--- config.mk ---
export PLATFORM = asap7
export DESIGN_NAME = uc_bcast_queue_flat
export DESIGN_NICKNAME = d
export VERILOG_FILES = /design/src/rtl/uc_bcast_queue_if.sv /design/src/rtl/uc_bcast_queue.sv /design/src/flat_wrapper.sv
export SDC_FILE = /design/constraint.sdc
export NUM_CORES = 1
export LEC_CHECK = 0
export BUFFER_PORTS_ARGS = -buffer_cell BUFx2_ASAP7_75t_R
export CORE_MARGIN = 1
export CORE_UTILIZATION = 50
export CORNER = TC
export CTS_CLUSTER_DIAMETER = 10
export DETAILED_ROUTE_END_ITERATION = 12
export GPL_TIMING_DRIVEN = 0
export PLACE_DENSITY = 0.7
export SYNTH_ARGS = -nofsm -noshare
export SYNTH_HDL_FRONTEND = slang
export SYNTH_SLANG_ARGS = --single-unit
export TNS_END_PERCENT = 10
--- constraint.sdc ---
# times in ps, capacitances in fF
create_clock -name clk -period 730 [get_ports clk]
set_clock_uncertainty 5 [all_clocks]
set_input_delay 73 -clock clk [delete_from_list [all_inputs] [get_ports clk]]
set_output_delay 73 -clock clk [all_outputs]
set_load 2 [all_outputs]
--- src/rtl/uc_bcast_queue_if.sv ---
// Bundle between the unit clause arbiter (master) and the broadcast queue (slave).
// Carries the push side, the per-channel pop/head lanes and the status flags.
interface uc_bcast_queue_if #(
  parameter int DATA_W = 8,
  parameter int DEPTH  = 16,
  parameter int NUM_CH = 4
);
  localparam int AW = $clog2(DEPTH);

  logic                           flush;
  logic                           push;
  logic [DATA_W-1:0]              push_data;
  logic [NUM_CH-1:0]              pop;
  logic                           full;
  logic                           almost_full;
  logic [NUM_CH-1:0]              empty;
  logic [NUM_CH-1:0][DATA_W-1:0]  qout;
  logic [NUM_CH-1:0][AW:0]        occ;
  logic                           overflow;

  modport master (
    output flush, push, push_data, pop,
    input  full, almost_full, empty, qout, occ, overflow
  );

  modport slave (
    input  flush, push, push_data, pop,
    output full, almost_full, empty, qout, occ, overflow
  );
endinterface

--- src/rtl/uc_bcast_queue.sv ---
// Single-writer, NUM_CH-reader broadcast circular buffer with FWFT heads.
// An entry is reclaimed only once the slowest channel's read pointer has passed it.
module uc_bcast_queue #(
  parameter int DATA_W   = 8,
  parameter int DEPTH    = 16,
  parameter int NUM_CH   = 4,
  parameter int AFULL_TH = 14
) (
  input logic             clk,
  input logic             rst,
  uc_bcast_queue_if.slave q
);
  localparam int          AW      = $clog2(DEPTH);
  localparam logic [AW:0] PTR_ONE = (AW+1)'(1);
  localparam logic [AW:0] PTR_ZERO = (AW+1)'(0);
  localparam logic [AW:0] DEPTH_V = (AW+1)'(DEPTH);
  localparam logic [AW:0] AFULL_V = (AW+1)'(AFULL_TH);

  logic [DATA_W-1:0]       mem_r [DEPTH];
  logic [AW:0]             wr_ptr_r;
  logic [AW:0]             rd_ptr_r [NUM_CH];
  logic                    overflow_r;

  logic [NUM_CH-1:0][AW:0] occ_s;
  logic [NUM_CH-1:0]       empty_s;
  logic                    full_s;
  logic                    afull_s;
  logic                    push_en_s;

  // Occupancy and flags derived from the registered pointers (wrap bit makes DEPTH distinct from 0)
  always_comb begin
    full_s  = 1'b0;
    afull_s = 1'b0;
    for (int i = 0; i < NUM_CH; i++) begin
      occ_s[i]   = wr_ptr_r - rd_ptr_r[i];
      empty_s[i] = (occ_s[i] == PTR_ZERO);
      full_s     = full_s | (occ_s[i] == DEPTH_V);
      afull_s    = afull_s | (occ_s[i] >= AFULL_V);
    end
    push_en_s = q.push & ~full_s & ~q.flush;
  end

  // First-word-fall-through head per channel, forced to zero when that channel is empty
  always_comb begin
    for (int i = 0; i < NUM_CH; i++) begin
      if (empty_s[i]) begin
        q.qout[i] = {DATA_W{1'b0}};
      end else begin
        q.qout[i] = mem_r[rd_ptr_r[i][AW-1:0]];
      end
    end
  end

  assign q.occ         = occ_s;
  assign q.empty       = empty_s;
  assign q.full        = full_s;
  assign q.almost_full = afull_s;
  assign q.overflow    = overflow_r;

  // Storage: cleared by reset only; flush just rewinds the pointers
  always_ff @(posedge clk) begin
    if (rst) begin
      for (int j = 0; j < DEPTH; j++) begin
        mem_r[j] <= {DATA_W{1'b0}};
      end
    end else if (push_en_s) begin
      mem_r[wr_ptr_r[AW-1:0]] <= q.push_data;
    end
  end

  // Pointer and sticky overflow update; full and empty are judged on pre-edge state
  always_ff @(posedge clk) begin
    if (rst || q.flush) begin
      wr_ptr_r   <= PTR_ZERO;
      overflow_r <= 1'b0;
      for (int i = 0; i < NUM_CH; i++) begin
        rd_ptr_r[i] <= PTR_ZERO;
      end
    end else begin
      if (push_en_s) begin
        wr_ptr_r <= wr_ptr_r + PTR_ONE;
      end
      overflow_r <= overflow_r | (q.push & full_s);
      for (int i = 0; i < NUM_CH; i++) begin
        if (q.pop[i] && !empty_s[i]) begin
          rd_ptr_r[i] <= rd_ptr_r[i] + PTR_ONE;
        end
      end
    end
  end
endmodule

--- src/flat_wrapper.sv ---
// flat-port wrapper written by rule: the top's interface ports become plain ports
module uc_bcast_queue_flat 
#(
  parameter int DATA_W   = 8,
  parameter int DEPTH    = 16,
  parameter int NUM_CH   = 4,
  parameter int AFULL_TH = 14
)
  (clk, rst, q_flush, q_push, q_push_data, q_pop, q_full, q_almost_full, q_empty, q_qout, q_occ, q_overflow);
  uc_bcast_queue_if #(.DATA_W(DATA_W), .DEPTH(DEPTH), .NUM_CH(NUM_CH)) q_i ();
  input logic clk;
  input logic rst;
  input wire logic [$bits(q_i.flush)-1:0] q_flush;
  input wire logic [$bits(q_i.push)-1:0] q_push;
  input wire logic [$bits(q_i.push_data)-1:0] q_push_data;
  input wire logic [$bits(q_i.pop)-1:0] q_pop;
  output wire logic [$bits(q_i.full)-1:0] q_full;
  output wire logic [$bits(q_i.almost_full)-1:0] q_almost_full;
  output wire logic [$bits(q_i.empty)-1:0] q_empty;
  output wire logic [$bits(q_i.qout)-1:0] q_qout;
  output wire logic [$bits(q_i.occ)-1:0] q_occ;
  output wire logic [$bits(q_i.overflow)-1:0] q_overflow;
  assign q_i.flush = q_flush;
  assign q_i.push = q_push;
  assign q_i.push_data = q_push_data;
  assign q_i.pop = q_pop;
  assign q_full = q_i.full;
  assign q_almost_full = q_i.almost_full;
  assign q_empty = q_i.empty;
  assign q_qout = q_i.qout;
  assign q_occ = q_i.occ;
  assign q_overflow = q_i.overflow;
  uc_bcast_queue #(.DATA_W(DATA_W), .DEPTH(DEPTH), .NUM_CH(NUM_CH), .AFULL_TH(AFULL_TH)) u_core (.clk(clk), .rst(rst), .q(q_i));
endmodule
---- After elaboration in Yosys (flattened, before gate mapping) ----
Memory sizes are Yosys's and may differ from the RTL's.
Index checks and enable logic that the tools add are counted.
operators by class
  bitwise logic cells ..................... 16
  reduce and logical (&&, ||, !) cells .... 14
  equal/unequal tests ..................... 4
  $add $sub $neg .......................... 9
  muxes and demuxes ....................... 30
  $lt $le $gt $ge ......................... 4
operators by type and width
  kind                   count
  $mux W8                5
  $add A5 B1 Y5 const B  5
  $eq A5 B5 Y1 const B   4
  $ge A5 B4 Y1 const B   4
  $logic_not A5 Y1       4
  $mux W1                20
  $mux W5                4
  $sub A5 B5 Y5          4
  $or A1 B1 Y1           11
  $reduce_or A8 Y1       1
  $logic_and A1 B1 Y1    4
  $logic_not A1 Y1       4
  $mux W4                1
  $and A1 B1 Y1          3
  $not A1 Y1             2
  $logic_or A1 B1 Y1     1
word-level totals
  memory bits (writable) .................. 148
  output and inout port bits .............. 59
  logic and storage cells ................. 81
  memories ................................ 2
  register bits after elaboration ......... 6
memories
  name             words  width  read ports  clocked after Yosys merged registers in  write ports  RTL line              source
  u_core.mem_r     16     8      4           0                                        16           uc_bcast_queue.sv:19  logic [DATA_W-1:0] mem_r [DEPTH];
  u_core.rd_ptr_r  4      5      4           0                                        4            uc_bcast_queue.sv:21  logic [AW:0] rd_ptr_r [NUM_CH];

---- Depth between registers and ports, before layout ----
Gate-level depths: netlist (run 1).
  depth in word-level cells ............... 13
  depth in mapped cells ................... 16
  mapped depth without buffers ............ 13

---- Worst setup path before layout (run 1) ----
No wires, ideal clock.
  path type ............................... register -> output
  start point ............................. mem u_core.rd_ptr_r[0][15] in the netlist's numbering
  end point ............................... out q_full
  path slack .............................. 191.6 ps
  path buffers ............................ 3
  required time ........................... 652.0 ps
  arrival ................................. 460.4 ps
  stages on the path, launching flop included .. 15
  cell sequence ........................... DFFHQNx1 > BUFx2 > INVx1 > BUFx2 > AND2x2 > FAx1 > INVx1 > FAx1 > FAx1 > INVx1 > OR3x1 > NOR2x1 > AO221x2 > BUFx6f > AO21x2
RTL lines
  element      RTL line              source
  from (decl)  uc_bcast_queue.sv:21
  to (decl)    flat_wrapper.sv:17    output wire logic [$bits(q_i.full)-1:0] q_full;

==> out/qor.txt, run 1 <==
Required time of the critical path - 652 ps
Startpoint types - flip-flop
Post-route ant nets - 0
Synth Register Bits - 154
CP Capture Type - output pin
CP Cell Sequence - BUFx3 > INVx1 > BUFx2 > AND2x2 > FAx1 > INVx1 > FAx1 > XNOR2x2 > XNOR2x1 > NOR2x1 > AND4x1 > AO221x2 > BUFx6f > AO21x2 > BUFx2
Detailed Route WL - 7209 microns
Die height - 21.81 microns
WHS Path Cells - 3
First DRT Iteration DRCs - 689
Layout area overhead - 7.739%
Die area - 475.9 sq um
Peak supply drop - 1.322 mV
Tmin final - 708.0 ps
Core ar. - 389.5 sq um
Synthesized area per cell - 0.1109 sq um
Max Fclk - 1412 MHz
Final setup TNS - 0 ps
Most numerous cell in the Yosys netlist - OA211x2
Unrepaired setup endpoints after global routing - false
Chip Width - 21.81 microns
Largest net degree at the start of global routing - 17
Synth top cells by count - OA211x2, AO21x1, NAND2x1, BUFx2, DFFHQNx1
Sequential Area - 44.91 sq um
CTS tree - built
I/O pin total - 75
Worst EP arrival - 630 ps
Final Cell Area - 211.5 sq um
R2r worst-path depth - 15
Clock Tree Root - BUFx4
TritonCTS buffer count - 17
DRC violations left - 0
Worst rel slew slack - 63.78%
Distinct cell type count after synthesis - 44
Hold Vio Cnt, Final - 0
Clock sink total - 154
Worst-Skew Late Latency - 94 ps
Layout fillers - 2197
Placed instance area - 206.0 sq um
Synth Net Count - 1793
Sequential fraction of the synthesis area - 22.88%
Initial Util - 50.39%
Antenna Cells - 0
First-pass DRT Iterations - 4
Yosys warnings - 1
Clock transition at the registers of the reported paths - 16 ps
FP Rows - 73
Post-DP HPWL - 5595 microns
# setup viols final - 0
Post-Syn Instances - 1770
CTS H-tree lvls - 4
Cell leakage power - 245.8 nW
Vias in the first global route - 15.30k
Area of the multi-input gates - 129.6 sq um
Synthesized cell area - 196.3 sq um
Layout cell share with drive strength beyond 1 - 42.29%
Top area cells in the synthesized netlist - DFFHQNx1, OA211x2, AO21x1, NAND2x1, BUFx2
Power density over the cells - 2928 nW/um^2
GRT Overall Usage - 17.87%
Max-slew violations - 0
DR vias - 18.55k
First-pass GRT wire length - 10010 microns
Dominant cell type by area after synthesis - DFFHQNx1
Critical path class - flip-flop to output pin
Largest stage delay on the critical path - 60 ps
Overflow after GRT - 0
Worst Path Max Fanout - 10
Max Root-Sink Buffers - 2
Min-delay worst type - primary input to flip-flop
Vias/cell - 9.177
Post-synthesis async set-or-reset flop share - 0%
Final #Nets - 1886
Max Cap Violations - 0
DR WL/cell - 3.567 microns
Synth top area share - 22.88%
GPL Wtd Cong - 0.7396
Outcome - complete, no violations
Hold slack - 5.662 ps
Slowest library cell on the worst path - DFFHQNx1
Period utilization - 96.99%
Port Buffers - 74
Slew of the pin with the lowest slew margin - 115.9 ps
Synth Flop Type - DFFHQNx1
per-layer routing:
metal,vias to the layer above,global-route usage [%],share of wire (%),routed length (microns)
M7,-,0,0,0
M6,0,0,0.042,3
M5,8,7.120,5.7,412
M4,256,7.556,18,1283
M3,1971,34.12,46,3305
M2,9909,38.90,31,2205
M1,6402,-,-,-
timing repair:
action	4_1_cts	5_1_grt
resized for setup	0	2
hold buffers	0	0
setup buffers	0	0
setup endpoints to repair	0	1
hold endpoints to repair	0	0
cells in the final DEF, fill, tap and decap left out, drive strengths merged:
| cell | n |
|---|---|
| AO211 | 2 |
| OR2 | 5 |
| OA211 | 329 |
| OA222 | 1 |
| AO222 | 1 |
| MAJ | 3 |
| OR4 | 17 |
| DFFHQN | 154 |
| AO33 | 1 |
| OAI21 | 5 |
| AOI211 | 2 |
| XNOR2 | 21 |
| INV | 130 |
| OA21 | 40 |
| AND4 | 8 |
| NAND3 | 1 |
| BUF | 309 |
| XOR2 | 11 |
| AND2 | 21 |
| OR5 | 3 |
| AO221 | 3 |
| NOR3 | 6 |
| AO32 | 1 |
| AND5 | 3 |
| NAND2 | 215 |
| OR3 | 92 |
| AO31 | 1 |
| AOI21 | 11 |
| NOR2 | 144 |
| FA | 7 |
| AO21 | 250 |
| AND3 | 77 |
| AOI221 | 1 |
through the flow:
stage / instances / total power [mW] / utilization (%) / setup WS [ps]
global placement: 1990 / 0.3737 / 52.87 / 123.8
floorplan: 1770 / 0.3455 / - / 191.6
detailed placement: 1990 / 0.3744 / 52.87 / 122.2
finish: 2021 / 0.6192 / 54.29 / 21.97
global route: 2021 / 0.6298 / 54.29 / 4.192
CTS: 2021 / 0.6171 / 54.29 / 18.51
where the power goes:
part	leakage [nW]	switching [mW]	internal, mW
clock	8.02	0.107	0.144
combinational	204	0.0716	0.0433
sequential	33.7	0.000622	0.253
total	246	0.179	0.440
cells by family (layout without fill, tap and decap cells):
logic type	after synthesis	after routing	share of synthesized area (%)
and+or+nand+nor	592	592	27.37
DFF	154	154	22.88
AOI/OAI and AO/OA	648	648	35.06
adders and majority gates	10	10	0.9284
buffers and inverters	334	439	11.13
xor gates and xnor gates	32	32	2.637
area by class of cell:
cell class,count,area share [%]
Multi-Input combinational cell,1282,61.26
Clock inverter,6,0.2551
Tap cell,146,2.013
Buffer,210,7.728
Sequential cell,154,21.23
Clock buffer,25,2.351
Timing Repair Buffer,74,2.551
Inverter,124,2.613
sequential cells by signal, indices dropped and copies added, names as in the netlist:
signal / cells
u_core.mem_r: 128
u_core.wr_ptr_r: 5
u_core.rd_ptr_r: 20
u_core.q.overflow: 1
worst paths after layout:
path	slack, ps	end	startpoint
max	22	q_full	u_core.rd_ptr_r[0][10]$_SDFFCE_PN0P_
min	6	u_core.rd_ptr_r[0][0]$_SDFFCE_PN0P_	q_pop[0]
max reg2reg	146	u_core.mem_r[15][6]$_SDFFCE_PN0P_	u_core.rd_ptr_r[0][10]$_SDFFCE_PN0P_
min reg2reg	65	u_core.q.overflow$_SDFF_PP0_	u_core.q.overflow$_SDFF_PP0_
critical path, delay by kind of cell, from the launching register on:
kind            cells  cell delay (ps)
buf+inv             6              178
compound gates      2               85
xor+xnor            2               66
simple gates        3               76
flops               1               60
fa+ha+maj           2               63
Note: power is estimated with default switching activity, not from simulation.
==> run 2, diff against run 1 <==
GPL_ROUTABILITY_DRIVEN = 0   (was default)
HOLD_SLACK_MARGIN = 15.0   (was default)
==> run 2 against run 1 <==
First-iteration DRC count fell by 14%. Sequential power barely moved. Via count rose by 0.61%. Core utilization rose by 0.094 points. Final cell count rose by 0.25%. Worst hold slack improved by 16 ps. Critical path depth did not move. Final area rose by 0.17%. Total power rose by 0.14%. Global-route usage barely moved. Largest cell class unchanged.
==> out/qor.txt, run 2 (synthesis results as in run 1) <==
Largest net degree at the start of global routing - 17
FF-to-FF Start - u_core.rd_ptr_r[0][10]$_SDFFCE_PN0P_
Detailed Route WL - 7214 microns
Clock sink total - 154
Vias/cell - 9.210
Slew of the pin with the lowest slew margin - 112.7 ps
Worst Hold End - u_core.mem_r[5][4]$_SDFFCE_PN0P_
TritonCTS buffer count - 17
Initial Util - 50.39%
FP Rows - 73
Worst R2R End - u_core.mem_r[15][6]$_SDFFCE_PN0P_
Vias in the first global route - 15.34k
DR vias - 18.66k
Port Buffers - 74
Largest register FFs - 128
Seq pwr share - 40.9%
Worst-Skew Late Latency - 94 ps
Reg2reg setup slack - 144 ps
Top flop regs - u_core.mem_r (128), u_core.rd_ptr_r (20), u_core.wr_ptr_r (5)
NetSw - 0.1794 mW
Commonest non-fill, non-tap cell in the layout - OA211x2
Startpoint types - flip-flop
Min-delay worst type - primary input to flip-flop
Max-slew violations - 0
I/O pin total - 75
First-pass GRT wire length - 10020 microns
Layout area overhead - 7.925%
Antenna Cells - 0
Final #Nets - 1891
Peak supply drop - 1.319 mV
Unrepaired setup endpoints after global routing - false
Clock transition at the registers of the reported paths - 17 ps
Part of the power in the clock network - 40.5%
Overflow after GRT - 0
Required time of the critical path - 652 ps
Post-layout util - 54.39%
Die area - 475.9 sq um
Post-DP HPWL - 5595 microns
CP Capture Type - output pin
Cell leakage power - 246.1 nW
Worst rel slew slack - 64.77%
Chip Width - 21.81 microns
Power density over the cells - 2927 nW/um^2
Top reg by flops - u_core.mem_r
Comb pwr share - 18.7%
Hold_sp - q_push_data[4]
Hold Vio Cnt, Final - 0
Most frequent cells in the layout - OA211x2, BUFx2, AO21x1
Power Internal - 0.4405 mW
DRC violations left - 0
CP Cell Sequence - BUFx3 > INVx1 > BUFx2 > AND2x2 > FAx1 > INVx1 > FAx1 > XNOR2x2 > XNOR2x1 > NOR2x1 > AND4x1 > AO221x2 > BUFx6f > AO21x2 > BUFx2
Slowest library cell on the worst path - DFFHQNx1
Period utilization - 97.30%
Tmin final - 710.3 ps
CTS H-tree lvls - 4
Clock Tree Root - BUFx4
WHS Path Cells - 3
Worst Path Max Fanout - 10
First DRT Iteration DRCs - 592
# setup viols final - 0
Max Fclk - 1408 MHz
CP Buf/Inv Count - 6
First-pass DRT Iterations - 4
Layout cell share with drive strength beyond 1 - 42.45%
DR WL/cell - 3.561 microns
Die height - 21.81 microns
Max Root-Sink Buffers - 2
Post-route ant nets - 0
Max Cap Violations - 0
Largest stage delay on the critical path - 60 ps
GRT Overall Usage - 17.88%
Core ar. - 389.5 sq um
Worst EP arrival - 632 ps
R2r worst-path depth - 15
Critical path's top delay family - buffers and inverters
Final setup TNS - 0 ps
Outcome - complete, no violations
Critical path class - flip-flop to output pin
Switching part of the total power - 28.93%
CTS tree - built
==> run 2: cell types whose count changed in the layout (fill, tap and decap cells not counted), sizes merged <==
cell	delta
BUF	+5
==> run 2: worst reg2reg max path: stages (launching register included) <==
cell and delay [ps]:
DFFHQNx1 60, BUFx3 33, INVx1 27, BUFx2 41
AND2x2 35, FAx1 31, INVx1 25, FAx1 32
XNOR2x2 45, XNOR2x1 27, NOR2x1 15, AND4x1 40
AO221x2 42, BUFx6f 33, NOR2x1 39, OA211x2 47
==> run 2: final cells by class <==
type,count,area (sq um)
plain buffers,210,16.34
well taps,146,4.257
inverters,124,5.526
repair buffers,79,5.759
fillers,2199,177.7
clock buffers,25,4.972
clock inverters,6,0.5395
multi-input cells,1282,129.6
flip-flops and latches,154,44.91
==> run 2: how the worst max path moves through the flow <==
stage,start,end,slack (ps),cells after the start
finish,u_core.rd_ptr_r[0][10]$_SDFFCE_PN0P_,q_full,20,15
CTS,u_core.rd_ptr_r[0][15]$_SDFFCE_PN0P_,q_full,19,15
floorplan,u_core.rd_ptr_r[0][15]$_SDFFCE_PN0P_,q_full,192,14
detailed placement,u_core.rd_ptr_r[0][15]$_SDFFCE_PN0P_,q_full,122,15
global route,u_core.rd_ptr_r[0][15]$_SDFFCE_PN0P_,q_full,4,15
global placement,u_core.rd_ptr_r[0][15]$_SDFFCE_PN0P_,q_full,124,15
==> run 2: power by group through the flow <==
stage / clock network [mW] / registers (mW) / logic, mW
CTS: 0.251 / 0.253 / 0.113
finish: 0.251 / 0.253 / 0.116
floorplan: 0 / 0.262 / 0.0836
detailed placement: 0 / 0.262 / 0.112
global placement: 0 / 0.262 / 0.112
global route: 0.259 / 0.253 / 0.118
==> run 2: timing repair <==
item | CTS | global route
hold endpoints to repair | 5 | 0
gates resized for setup | 0 | 2
setup buffers | 0 | 0
hold buffers | 5 | 0
endpoints found under the setup margin | 0 | 1
==> run 2: layer usage <==
metal,vias to the layer above,GRT usage (%),wire [microns]
M1,6413,-,-
M2,9988,38.90,2240
M3,1979,34.13,3294
M4,274,7.580,1236
M5,5,7.137,437
M6,0,0,5
M7,-,0,0
==> run 2: per-stage QoR <==
stage | cells | area [sq um] | power (mW) | hold WS [ps] | setup slack [ps]
after floorplan | 1770 | 196.3 | 0.3455 | 62.39 | 191.6
after global placement | 1990 | 206.0 | 0.3737 | 62.07 | 123.8
after detailed placement | 1990 | 206.0 | 0.3744 | 64.40 | 122.2
after CTS | 2026 | 211.8 | 0.6176 | 17.51 | 18.51
after global routing | 2026 | 211.9 | 0.6303 | 15.49 | 4.192
final | 2026 | 211.9 | 0.6201 | 21.40 | 19.70
==> run 3, diff against run 2 <==
SETUP_SLACK_MARGIN = 50.0   (was default)
==> run 3 against run 2 <==
Non-clock buffer count is 5 higher. Sequential cell count stayed put. Fmax is 6.5% higher. Largest cell class unchanged. Sequential power hardly changed. Critical path depth stayed put. Global-route usage hardly changed. Sequential share of layout area is 0.065 points lower.
==> out/qor.txt, run 3 (synthesis results as in run 1) <==
NetSw - 0.1798 mW
Final #Nets - 1896
Final setup TNS - 0 ps
Comb pwr share - 18.8%
Core ar. - 389.5 sq um
Post-layout util - 54.56%
Switching part of the total power - 28.93%
Critical path class - flip-flop to output pin
# setup viols final - 0
Required time of the critical path - 652 ps
Routed wl M4 - 1263 microns
Clock Tree Root - BUFx4
GRT Overall Usage - 17.89%
CTS H-tree lvls - 4
Max Fclk - 1500 MHz
M3 WL - 3320 microns
Largest net degree at the start of global routing - 17
Layout area overhead - 8.259%
Unrepaired setup endpoints after global routing - false
FP Rows - 73
CP Capture Type - output pin
Power density over the cells - 2924 nW/um^2
CTS tree - built
Max Cap Violations - 0
Overflow after GRT - 0
Port Buffers - 74
Top flop regs - u_core.mem_r (128), u_core.rd_ptr_r (20), u_core.wr_ptr_r (5)
Worst rel slew slack - 63.49%
Most frequent cells in the layout - OA211x2, BUFx2, AO21x1
Commonest non-fill, non-tap cell in the layout - OA211x2
Tmin final - 666.8 ps
Worst EP arrival - 589 ps
Detailed Route WL - 7245 microns
Post-DP HPWL - 5595 microns
DR WL/cell - 3.567 microns
Antenna Cells - 0
Clock sink total - 154
Seq pwr share - 40.8%
Period utilization - 91.34%
Hold Vio Cnt, Final - 0
First-pass DRT Iterations - 6
Dpl cells - 1990
Largest register FFs - 128
DR vias - 18.97k
Cell leakage power - 247.8 nW
DRC violations left - 0
Slew of the pin with the lowest slew margin - 116.8 ps
Peak supply drop - 1.324 mV
Max Root-Sink Buffers - 2
Post-route ant nets - 0
First-pass GRT wire length - 10020 microns
Power Internal - 0.4414 mW
Startpoint types - flip-flop
TritonCTS buffer count - 17
Outcome - complete, no violations
Worst Path Max Fanout - 10
Vias in the first global route - 15.36k
Final instance count without filler cells - 2031
Part of the power in the clock network - 40.4%
Initial Util - 50.39%
Vias/cell - 9.338
Top reg by flops - u_core.mem_r
First DRT Iteration DRCs - 593
Clock transition at the registers of the reported paths - 17 ps
Wire length on M2 - 2222 microns
I/O pin total - 75
Min-delay worst type - primary input to flip-flop
Layout cell share with drive strength beyond 1 - 42.65%
Max-slew violations - 0
Worst-Skew Late Latency - 93 ps
Die height - 21.81 microns
Chip Width - 21.81 microns
Die area - 475.9 sq um
## run 3: cell count changes in the layout (fill, tap and decap cells not counted), sizes merged
cell	delta
BUF	+5
## run 3: metrics by stage
| step | hold WS (ps) | instance area (sq um) | setup slack (ps) | total power, mW |
|---|---|---|---|---|
| 5_1_grt | 15.49 | 212.5 | 49.14 | 0.6316 |
| 4_1_cts | 17.51 | 212.1 | 51.24 | 0.6179 |
| 3_3_place_gp | 62.07 | 206.0 | 123.8 | 0.3737 |
| 2_1_floorplan | 62.39 | 196.3 | 191.6 | 0.3455 |
| 6_report | 22.93 | 212.5 | 63.22 | 0.6215 |
| 3_5_place_dp | 64.40 | 206.0 | 122.2 | 0.3744 |
## run 3: worst max-delay path: stages (launching register included)
cell	delay, ps
DFFHQNx1	59
BUFx4f	32
INVx3	19
BUFx3	31
AND2x2	27
FAx1	21
INVx1	20
FAx1	33
FAx1	52
INVx1	23
OR3x1	25
NOR2x1	17
AO221x2	46
BUFx6f	28
AO21x2	32
BUFx2	24
## run 3: final timing paths
kind	slack, ps	cells after the start	to	start
min reg2reg	65	2	u_core.q.overflow$_SDFF_PP0_	u_core.q.overflow$_SDFF_PP0_
max	63	15	q_full	u_core.rd_ptr_r[0][15]$_SDFFCE_PN0P_
min	23	3	u_core.mem_r[5][4]$_SDFFCE_PN0P_	q_push_data[4]
max reg2reg	164	16	u_core.mem_r[15][6]$_SDFFCE_PN0P_	u_core.rd_ptr_r[0][15]$_SDFFCE_PN0P_
## run 3: power by group through the flow
stage	Combinational (mW)	Sequential, mW	Clock [mW]
floorplan	0.0836	0.262	0
global placement	0.112	0.262	0
detailed placement	0.112	0.262	0
CTS	0.114	0.253	0.251
global route	0.120	0.253	0.259
finish	0.117	0.253	0.251
## run 3: per-layer routing
metal  global-route usage, %  up-vias  part of all wire (%)
M7                         0        -                 0.014
M6                         0        2                  0.21
M5                     7.137       15                   5.8
M4                     7.670      268                    17
M3                     34.17     2067                    46
M2                     38.81    10190                    31
M1                         -     6422                     -
## run 3: area by class of cell
| class | count | area [sq um] |
|---|---|---|
| Multi-Input combinational cell | 1282 | 129.6 |
| Inverter | 124 | 5.555 |
| Fill cell | 2199 | 177.0 |
| Tap cell | 146 | 4.257 |
| Sequential cell | 154 | 44.91 |
| Clock inverter | 6 | 0.5395 |
| Buffer | 210 | 16.53 |
| Clock buffer | 25 | 4.972 |
| Timing Repair Buffer | 84 | 6.197 |
## run 3: timing repair
item | in CTS | in global routing
hold buffers | 5 | 0
gates resized for setup | 7 | 3
setup buffers | 1 | 4
pin swaps | 2 | 2
endpoints found under the hold margin | 5 | 0
endpoints found under the setup margin | 9 | 6
